File: src/rtl/fir_mac_seq.sv
// fir_mac_seq: sequencer for a time-multiplexed FIR. One multiplier and one
// accumulator walk all taps serially, one tap per clock.
//
// Ports:
//   clk, rst_n          clock (rising edge), asynchronous active-low reset
//   in_valid/in_ready   sample handshake; in_ready is high only while idle
//   in_data             signed sample (DW bits)
//   coef_we/addr/data   coefficient write port, ignored while busy
//   out_valid/out_ready result handshake
//   out_data            signed filtered result (DW bits)
//   busy                high while accumulating or finishing a result
//   sat_flag            current result was clamped
//
// Optional feature: define FIR_SAT_EN to clamp the shifted accumulator to the
// DW-bit signed range and report it on sat_flag. Without it the result wraps
// and sat_flag is tied low.
module fir_mac_seq #(
   parameter int unsigned DW    = 8,
   parameter int unsigned CW    = 8,
   parameter int unsigned TAPS  = 8,
   parameter int unsigned SHIFT = 7
) (
   input  logic                    clk,
   input  logic                    rst_n,
   input  logic                    in_valid,
   output logic                    in_ready,
   input  logic [DW-1:0]           in_data,
   input  logic                    coef_we,
   input  logic [$clog2(TAPS)-1:0] coef_addr,
   input  logic [CW-1:0]           coef_data,
   output logic                    out_valid,
   input  logic                    out_ready,
   output logic [DW-1:0]           out_data,
   output logic                    busy,
   output logic                    sat_flag
);

   localparam int unsigned AW  = $clog2(TAPS);
   localparam int unsigned PW  = DW + CW;
   localparam int unsigned ACW = PW + AW;

   typedef enum logic [1:0] {StIdle, StMac, StDone, StOut} state_e;

   state_e                 state_q, state_d;
   logic [AW-1:0]          wr_ptr_q, wr_ptr_d;
   logic [AW-1:0]          k_q, k_d;
   logic signed [ACW-1:0]  acc_q, acc_d;
   logic                   out_valid_q, out_valid_d;
   logic [DW-1:0]          out_data_q, out_data_d;
   logic signed [DW-1:0]   smp_q [TAPS];
   logic signed [CW-1:0]   coef_q [TAPS];

   logic                   accept;
   logic                   coef_take;
   logic [AW-1:0]          rd_idx;
   logic signed [PW-1:0]   prod;
   logic signed [ACW-1:0]  prod_ext;
   logic signed [ACW-1:0]  shifted;
   logic [DW-1:0]          res;
   logic                   res_sat;

   // Newest sample sits at wr_ptr; tap k reads k samples back, wrapping.
   assign rd_idx    = wr_ptr_q - k_q;
   assign prod      = PW'(coef_q[k_q]) * PW'(smp_q[rd_idx]);
   assign prod_ext  = ACW'(prod);
   assign shifted   = acc_q >>> SHIFT;
   assign coef_take = coef_we && !busy;

`ifdef FIR_SAT_EN
   localparam logic signed [ACW-1:0] SatMax = ACW'((2 ** (DW - 1)) - 1);
   localparam logic signed [ACW-1:0] SatMin = ACW'(-(2 ** (DW - 1)));

   always_comb begin
      res     = shifted[DW-1:0];
      res_sat = 1'b0;
      if (shifted > SatMax) begin
         res     = {1'b0, {(DW-1){1'b1}}};
         res_sat = 1'b1;
      end else if (shifted < SatMin) begin
         res     = {1'b1, {(DW-1){1'b0}}};
         res_sat = 1'b1;
      end
   end
`else
   logic unused_shift_msbs;

   assign res               = shifted[DW-1:0];
   assign res_sat           = 1'b0;
   assign unused_shift_msbs = ^shifted[ACW-1:DW];
`endif

   always_comb begin
      state_d     = state_q;
      wr_ptr_d    = wr_ptr_q;
      k_d         = k_q;
      acc_d       = acc_q;
      out_valid_d = out_valid_q;
      out_data_d  = out_data_q;
      accept      = 1'b0;
      unique case (state_q)
         StIdle: begin
            if (in_valid) begin
               accept  = 1'b1;
               acc_d   = '0;
               k_d     = '0;
               state_d = StMac;
            end
         end
         StMac: begin
            acc_d = acc_q + prod_ext;
            k_d   = k_q + AW'(1);
            if (k_q == AW'(TAPS - 1)) begin
               state_d = StDone;
            end
         end
         StDone: begin
            out_data_d  = res;
            wr_ptr_d    = wr_ptr_q + AW'(1);
            out_valid_d = 1'b1;
            state_d     = StOut;
         end
         StOut: begin
            if (out_ready) begin
               out_valid_d = 1'b0;
               state_d     = StIdle;
            end
         end
         default: state_d = StIdle;
      endcase
   end

   always_ff @(posedge clk or negedge rst_n) begin
      if (!rst_n) begin
         state_q     <= StIdle;
         wr_ptr_q    <= '0;
         k_q         <= '0;
         acc_q       <= '0;
         out_valid_q <= 1'b0;
         out_data_q  <= '0;
      end else begin
         state_q     <= state_d;
         wr_ptr_q    <= wr_ptr_d;
         k_q         <= k_d;
         acc_q       <= acc_d;
         out_valid_q <= out_valid_d;
         out_data_q  <= out_data_d;
      end
   end

   always_ff @(posedge clk or negedge rst_n) begin
      if (!rst_n) begin
         for (int i = 0; i < TAPS; i++) begin
            smp_q[i]  <= '0;
            coef_q[i] <= '0;
         end
      end else begin
         if (accept) begin
            smp_q[wr_ptr_q] <= in_data;
         end
         if (coef_take) begin
            coef_q[coef_addr] <= coef_data;
         end
      end
   end

`ifdef FIR_SAT_EN
   logic sat_q;

   // Captured with the result and held until the next result is formed.
   always_ff @(posedge clk or negedge rst_n) begin
      if (!rst_n) begin
         sat_q <= 1'b0;
      end else if (state_q == StDone) begin
         sat_q <= res_sat;
      end
   end

   assign sat_flag = sat_q;
`else
   assign sat_flag = 1'b0;
`endif

   assign in_ready  = (state_q == StIdle);
   assign busy      = (state_q == StMac) || (state_q == StDone);
   assign out_valid = out_valid_q;
   assign out_data  = out_data_q;

endmodule

File: config.mk
export PLATFORM = asap7
export DESIGN_NAME = fir_mac_seq
export DESIGN_NICKNAME = d
export VERILOG_FILES = /design/src/rtl/fir_mac_seq.sv
export SDC_FILE = /design/constraint.sdc
export NUM_CORES = 1
export LEC_CHECK = 0
export ABC_CLOCK_PERIOD_IN_PS = 1820
export BUFFER_PORTS_ARGS = -buffer_cell BUFx2_ASAP7_75t_R
export CORE_ASPECT_RATIO = 1.1
export CORE_MARGIN = 0.75
export CORE_UTILIZATION = 25
export CORNER = WC
export CTS_BUF_LIST = BUFx16f_ASAP7_75t_R
export DETAILED_ROUTE_END_ITERATION = 8
export GPL_ROUTABILITY_DRIVEN = 0
export PLACE_DENSITY_LB_ADDON = 0.08
export SLEW_MARGIN = 20
export SYNTH_ARGS = -nofsm -noshare
export SYNTH_HDL_FRONTEND = slang
export SYNTH_SLANG_ARGS = --single-unit
File: constraint.sdc
# times in ps, capacitances in fF
create_clock -name clk -period 1820 [get_ports clk]
set_input_delay 546 -clock clk [delete_from_list [all_inputs] [get_ports clk]]
set_output_delay 546 -clock clk [all_outputs]
set_load 0.5 [all_outputs]
Word-level counts from Yosys, hierarchy flattened
Index checks and enable logic that the tools add are counted.
Word-level totals
  flip-flop bits (word level): 164
  output and inout port bits: 12
  logic and storage cells: 79
Operators by class
  $add $sub $neg: 4
  multipliers: 1
  order comparisons: 6
  equal/unequal tests: 7
  muxes and demuxes: 24
  bitwise operators: 4
  reductions and logical operators: 11
Operators with widths (count)
  bitwise mux 64 bit: 2
  binary-select mux 8 bit (select 3 bit): 2
  demux 8 bit (select 3 bit): 2
  2-to-1 mux 8 bit: 6
  case mux 19 bit (2 select lines): 1
  adder 19 x 16 -> 19 bit: 1
  2-to-1 mux 19 bit: 1
  greater-or-equal comparator 4 bit, second input constant: 4
  multiplier 8 x 8 -> 16 bit: 1
  NOT 3 -> 4 bit: 4
  less-than comparator 4 x 1 -> 1 bit, second input constant: 2
  case mux 2 bit (4 select lines): 1
  adder 3 x 1 -> 3 bit, second input constant: 2
  2-to-1 mux 2 bit: 3
  != test 2 bit, second input constant: 3
  case mux 3 bit (2 select lines): 1
  equality test 2 bit, second input constant: 2
  AND reduction 2 bit: 2
  nonzero test 2 bit: 2
  equality test 3 bit, second input constant: 1
  logical AND 1 bit: 3
  2-to-1 mux 1 bit: 3
  2-to-1 mux 3 bit: 1
  AND reduction 3 bit: 1
  other kinds (6): 6

Logic depth before layout (Yosys ltp)
Gate-level depths: netlist of run 1.
  depth in word-level cells: 8
  depth in mapped cells: 34
  gate-level depth less buffers: 28

Worst setup path before layout of run 1
No wires, ideal clock.
  path type: reg2reg
  start point: reg k_q[0]
  end point: reg acc_q[13]
  library setup time: 11.2 ps
  data arrival time: 1662.4 ps
  required time: 1808.8 ps
  slack: 146.5 ps
  stages on the path, launching flop included: 34
  clock period less this slack: 1673.5 ps
  cell sequence: DFFASRHQNx1 -> INVx1 -> BUFx2 -> BUFx2 -> AND2x2 -> FAx1 -> BUFx3 -> INVx1 -> BUFx2 -> OA211x2 -> OR3x1 -> BUFx3 -> AND2x2 -> NAND2x1 -> FAx1 -> FAx1 -> XOR2x2 -> FAx1 -> OR3x1 -> BUFx2 -> NAND3x1 -> FAx1 -> FAx1 -> INVx1 -> FAx1 -> AO21x1 -> AO21x1 -> OA21x2 -> OA21x2 -> OA21x2 -> OA22x2 -> XNOR2x2 -> AO32x1 -> BUFx2
Between the ends
  cells in the longest elaborated chain, start to end: 8
Ends and longest elaborated chain
  start: declaration: RTL line 46  | logic [AW-1:0] k_q, k_d;
  start signal: assignment: RTL line 143  | k_q <= k_d;
  subtractor 3 bit: RTL line 63  | assign rd_idx = wr_ptr_q - k_q;
  NOT 3 -> 4 bit (not written as such): RTL line 64  | assign prod = PW'(coef_q[k_q]) * PW'(smp_q[rd_idx]);
  binary-select mux 8 bit (select 3 bit): RTL line 64
  2-to-1 mux 8 bit (not written as such) (2 in a row): RTL line 64
  multiplier 8 x 8 -> 16 bit (*): RTL line 64
  adder 19 x 16 -> 19 bit (*): RTL line 110  | acc_d = acc_q + prod_ext;
  case mux 19 bit (2 select lines) (*): RTL line 100  | unique case (state_q)
  end signal: assignment: RTL line 137  | acc_q <= '0;
  end signal: assignment: RTL line 144  | acc_q <= acc_d;
  end: declaration: RTL line 47  | logic signed [ACW-1:0] acc_q, acc_d;
Every way passes the cells marked *; elsewhere a longest branch is shown, timed or not. The select of a mux whose other input is x is not followed.
A chain may end at the register's enable or synchronous reset.

Worst setup path in the final report of run 1
  start point: reg wr_ptr_q[0]
  end point: reg acc_q[13]
Between the ends
  cells in the longest elaborated chain, start to end: 8
Ends and longest elaborated chain
  start: declaration: RTL line 45  | logic [AW-1:0] wr_ptr_q, wr_ptr_d;
  start signal: assignment: RTL line 142  | wr_ptr_q <= wr_ptr_d;
  subtractor 3 bit: RTL line 63
  NOT 3 -> 4 bit (not written as such): RTL line 64
  binary-select mux 8 bit (select 3 bit): RTL line 64
  2-to-1 mux 8 bit (not written as such) (2 in a row): RTL line 64
  multiplier 8 x 8 -> 16 bit: RTL line 64
  adder 19 x 16 -> 19 bit: RTL line 110
  case mux 19 bit (2 select lines): RTL line 100
No other way between the ends. The select of a mux whose other input is x is not followed.

==> results of run 1 <==
stage by stage:
stage	util	hold slack, ps	instances	setup slack (ps)	area, sq um
2_1_floorplan	-	81.3	1409	146	173
3_3_place_gp	0.267	84.2	1566	131	176
3_5_place_dp	0.269	85.1	1576	112	177
4_1_cts	0.280	85.5	1607	110	184
5_1_grt	0.281	89.6	1613	33.6	185
6_report	0.281	84.9	1613	113	185
cells by family (layout without fill, tap and decap cells):
group / after synthesis / after routing
other cells: 2 / 161
fa+ha+maj: 66 / 66
buf+inv: 249 / 255
flops: 160 / 160
compound gates: 275 / 275
xor+xnor: 64 / 64
simple gates: 434 / 434
metal layers:
layer	track usage	up-vias	part of all wire
M1	-	4071	-
M2	0.153	6453	0.43
M3	0.136	278	0.52
M4	0.0165	38	0.035
M5	0.0136	0	0.014
M6	0	0	0
M7	0	-	0
cell type report:
type | count | area share
multi-input cells | 839 | 0.495
flip-flops and latches | 160 | 0.328
tie cells | 161 | 0.0381
inverters | 159 | 0.0377
repair buffers | 65 | 0.0317
well taps | 198 | 0.0313
clock buffers | 17 | 0.0295
clock inverters | 14 | 0.00829
layout by cell type, fill, tap and decap left out, drive strengths merged, types with 9 or more instances in the layout:
cell type / n
AND4: 9
OR2: 26
NAND2: 170
TIEHI: 160
OAI21: 19
FA: 56
BUF: 82
AND3: 38
OA211: 50
MAJ: 10
OA21: 105
OR3: 61
DFFASRHQN: 160
XOR2: 13
NOR2: 60
AO21: 72
INV: 171
AND2: 48
XNOR2: 51
registers in the layout (all words and copies together), names as in the netlist:
name and count:
state_q 2, out_valid 1, smp_q 64, acc_q 15, wr_ptr_q 3, coef_q 64, out_data 8, k_q 3
worst max path at each step:
stage                     end  depth (start not counted)
floorplan           acc_q[13]                         33
global placement    acc_q[13]                         25
detailed placement  acc_q[13]                         25
CTS                 acc_q[13]                         25
global route        acc_q[13]                         27
finish              acc_q[13]                         25
worst register-to-register path, stage delays in order (launching register included):
cell	delay, ps
DFFASRHQNx1	131
AND2x2	55
FAx1	83
BUFx3	100
OA211x2	119
OR3x1	77
AND2x2	68
NAND2x1	33
FAx1	88
FAx1	114
XOR2x2	73
FAx1	125
OR3x1	81
NAND3x1	37
FAx1	41
FAx1	64
INVx1	37
FAx1	59
AO21x1	41
AO21x1	26
OA21x2	41
OA21x2	35
OA21x2	31
OA22x2	34
XNOR2x2	52
AO32x1	47
==> out/qor.yml, run 1 <==
run_status:
  status: "completed"
sta:
  max_freq_ghz: 0.586
  slew_headroom: 0.271
  finalCritPeriodShare: 0.938
  hold_violations: 0
  rsz0062_at_grt: "false"
  setup_viol: 0
  finalCriticalPeriod_ps: 1707
  tns_ps: 0
  drv_slew: 0
  tightest_slew_ps: 233
  fin_skew_ps: 11.6
logic_synthesis:
  synthTopCellsByArea: "DFFASRHQNx1 (36%), NAND2x1 (8.9%), FAx1 (6.9%)"
  yosys.area_share.simple: 0.234
  synth_fa_ha_area_frac: 0.0766
  ys_seq_area_frac: 0.365
  synth_compound_area_frac: 0.177
  synth_common_cells: "NAND2x1 (170), DFFASRHQNx1 (160), INVx1 (158), OA21x2 (105), AO21x1 (72)"
  synth_ff_type: "DFFASRHQNx1"
  synth-xor-area-share: 0.0620
  synthCells: 1250
  postSynthAreaPerCell_sq_um: 0.133
  ys_ff_latch: 160
  synth_top_area_share: 0.365
  synth_comb_area_leader: "simple AND/OR/NAND/NOR gates"
  synth_cell_type_count: 40
  async_reset_ff_frac: 1.00
  synth_area_sq_um: 166
  synth_top_area_cell: "DFFASRHQNx1"
  yosysMostFrequentCell: "NAND2x1"
  yosys_warnings: 1
global_route:
  grt_remaining_overflow: 0
  grt_max_degree: 66
  grt_pass1_wl_mm: 5.91
  track_usage: 0.0656
  grt_pass1_vias: 10001
drt:
  vias: 10840
  m4_length_um: 139
  first_iter_violations: 212
  ant_nets: 0
  dr.pass1.iters: 4
  wl_per_cell_um: 2.45
  routed-wl-m3_mm: 2.05
  drt-m2-wl_mm: 1.70
  drc_errors: 0
  wl_mm: 3.95
  vias_per_cell: 6.72
clocking:
  postCtsSetupBuffers: 0
  clk_pin_slew_ps: 18
  ctsHoldBuffers: 0
  numClockSinks: 160
  clk_path_buf_depth: 2
  htreeDepth: 4
  cts_buffers: 17
  clk_latency_ps: 91
  cts_tree: "built"
  cts_resized: 0
  clock-root-buffer: "BUFx16f"
final_layout:
  regArea_sq_um: 60.7
  diodes: 0
  layout-drive-gt1-share: 0.284
  syn2layout_area_growth_pct: 11.0
  layout.nets: 1483
  multi_input_area_sq_um: 91.4
  nFillCells: 3038
flow_run:
  maxCapViolCount: 0
setup_path:
  reg2regPathDepth: 25
  worst-path-buf-inv: 2
  path_max_fanout: 52
  cp-end-kind: "flip-flop"
  critPathLaunchType: "flip-flop"
  r2r_end: "acc_q[13]"
  r2r_setup_slack_ps: 113
  crit_required_ps: 1894
  crit_path_top_delay_cell: "DFFASRHQNx1"
  crit_arrival_ps: 1781
  slowest_delay_ps: 131
  crit_family: "adder cells"
  startpoint: "wr_ptr_q[0]"
  critical_path_class: "reg -> reg"
  r2r-start: "wr_ptr_q[0]"
  cpMostUsedCell: "FAx1"
die:
  die_w_um: 26.1
  fp.dieH_um: 28.6
  num_rows: 99
  die_area_sq_um: 745
  initial_utilization: 0.253
  ios: 36
  fp.coreArea_sq_um: 657
place:
  io_buffers: 34
  hpwl_mm: 2.79
hold_path:
  hp-start: "acc_q[7]"
  min_to: "acc_q[7]"
  min_path_type: "reg -> reg"
  holdPathStages: 1
Power of run 1 is not shown: default switching activity piles up to over one toggle a cycle in this logic, so the estimate is an artifact.
==> run 2: changes to the inputs <==
--- a/config.mk
+++ b/config.mk
@@ -9,11 +9,12 @@
 export BUFFER_PORTS_ARGS = -buffer_cell BUFx2_ASAP7_75t_R
 export CORE_ASPECT_RATIO = 1.1
 export CORE_MARGIN = 0.75
-export CORE_UTILIZATION = 25
+export CORE_UTILIZATION = 40
 export CORNER = WC
 export CTS_BUF_LIST = BUFx16f_ASAP7_75t_R
 export DETAILED_ROUTE_END_ITERATION = 8
 export GPL_ROUTABILITY_DRIVEN = 0
+export HOLD_SLACK_MARGIN = 2.0
 export PLACE_DENSITY_LB_ADDON = 0.08
 export SLEW_MARGIN = 20
 export SYNTH_ARGS = -nofsm -noshare
==> out/qor.yml, run 2 (synthesized netlist as in run 1, its figures left out) <==
run_status:
  status: "completed"
sta:
  hold-worst-slack_ps: 84.7
  max_freq_ghz: 0.584
  slew_headroom: 0.254
  tightest_slew_ps: 239
  tns_ps: 0
  hold_violations: 0
  setup_viol: 0
  finalCriticalPeriod_ps: 1713
  finalCritPeriodShare: 0.941
  rsz0062_at_grt: "false"
  drv_slew: 0
  fin_skew_ps: 15.9
final_layout:
  layout.nets: 1484
  top_regs: "coef_q (64), smp_q (64), acc_q (15)"
  syn2layout_area_growth_pct: 10.5
  multi_input_area_sq_um: 91.4
  layout_commonest_cell: "NAND2x1"
  regArea_sq_um: 60.7
  layout-drive-gt1-share: 0.284
  final_cell_count_no_fill: 1573
  final_cell_mix: "NAND2x1 (170), INVx1 (161), DFFASRHQNx1 (160), TIEHIx1 (160), OA21x2 (105)"
  diodes: 0
  nFillCells: 2230
drt:
  wl_mm: 3.46
  wl_per_cell_um: 2.20
  drt-m2-wl_mm: 1.45
  ant_nets: 0
  m4_length_um: 141
  first_iter_violations: 251
  vias_per_cell: 6.97
  drc_errors: 0
  dr.pass1.iters: 4
  routed-wl-m3_mm: 1.81
  vias: 10969
clocking:
  cts_resized: 0
  clock-root-buffer: "BUFx16f"
  cts_buffers: 17
  clk_pin_slew_ps: 19
  numClockSinks: 160
  clk_path_buf_depth: 2
  clk_latency_ps: 92
  postCtsSetupBuffers: 0
  htreeDepth: 4
  ctsHoldBuffers: 0
  cts_tree: "built"
setup_path:
  reg2regPathDepth: 25
  crit_arrival_ps: 1782
  r2r_setup_slack_ps: 107
  r2r-start: "wr_ptr_q[0]"
  path_max_fanout: 52
  critPathLaunchType: "flip-flop"
  critical_path_class: "reg -> reg"
  crit_required_ps: 1889
  r2r_end: "acc_q[13]"
  cp-end-kind: "flip-flop"
die:
  die_w_um: 20.9
  num_rows: 78
  die_area_sq_um: 479
  fp.coreArea_sq_um: 408
  ios: 36
  initial_utilization: 0.407
  fp.dieH_um: 22.9
global_route:
  grt_remaining_overflow: 0
  track_usage: 0.0901
  grt_max_degree: 63
  grt_pass1_wl_mm: 5.40
  grt_pass1_vias: 10015
hold_path:
  min_to: "acc_q[7]"
  hp-start: "acc_q[7]"
  holdPathStages: 1
  min_path_type: "reg -> reg"
place:
  hpwl_mm: 2.43
  dp_cells: 1529
  io_buffers: 34
flow_run:
  maxCapViolCount: 0
-- run 2: changes by cell type in the layout (fill, tap and decap cells not counted), sizes merged --
cell / change
INV: +1
BUF: +1
-- run 2: through the flow --
step | setup slack, ps | instance area (sq um) | util
finish | 107 | 184 | 0.450
global route | 23.2 | 184 | 0.450
CTS | 107 | 182 | 0.447
detailed placement | 117 | 175 | 0.429
global placement | 145 | 174 | 0.426
floorplan | 146 | 173 | -
-- run 2: area by class of cell --
class	instances	share of cell area
Clock buffer	17	0.0297
Clock inverter	15	0.00873
Inverter	159	0.0379
Multi-Input combinational cell	839	0.497
Sequential cell	160	0.330
Tap cell	156	0.0248
Tie cell	161	0.0383
Timing Repair Buffer	66	0.0333
-- run 2: how the worst max path moves through the flow --
stage / from / end / slack (ps) / cells after the start
global route: wr_ptr_q[0] / acc_q[13] / 23 / 25
CTS: wr_ptr_q[0] / acc_q[13] / 107 / 25
detailed placement: wr_ptr_q[0] / acc_q[13] / 117 / 25
finish: wr_ptr_q[0] / acc_q[13] / 107 / 25
global placement: wr_ptr_q[0] / acc_q[13] / 145 / 25
floorplan: k_q[0] / acc_q[13] / 146 / 33
-- run 2: routing by layer --
layer,track usage,part of all wire,up-vias
M6,0,0,0
M7,0,0,-
M2,0.216,0.42,6548
M5,0.0212,0.017,0
M4,0.0155,0.041,46
M1,-,-,4075
M3,0.188,0.52,300
-- run 2: worst max-delay path, cell delays in order (launching register included) --
cell	delay (ps)
DFFASRHQNx1	132
AND2x2	55
FAx1	81
BUFx3	95
OA211x2	111
OR3x1	76
AND2x2	67
NAND2x1	31
FAx1	88
FAx1	117
XOR2x2	73
FAx1	127
OR3x1	81
NAND3x1	36
FAx1	40
FAx1	63
INVx1	37
FAx1	57
AO21x1	40
AO21x1	26
OA21x2	42
OA21x2	35
OA21x2	31
OA22x2	34
XNOR2x2	52
AO32x1	47
Power of run 2 is left out for the same reason.
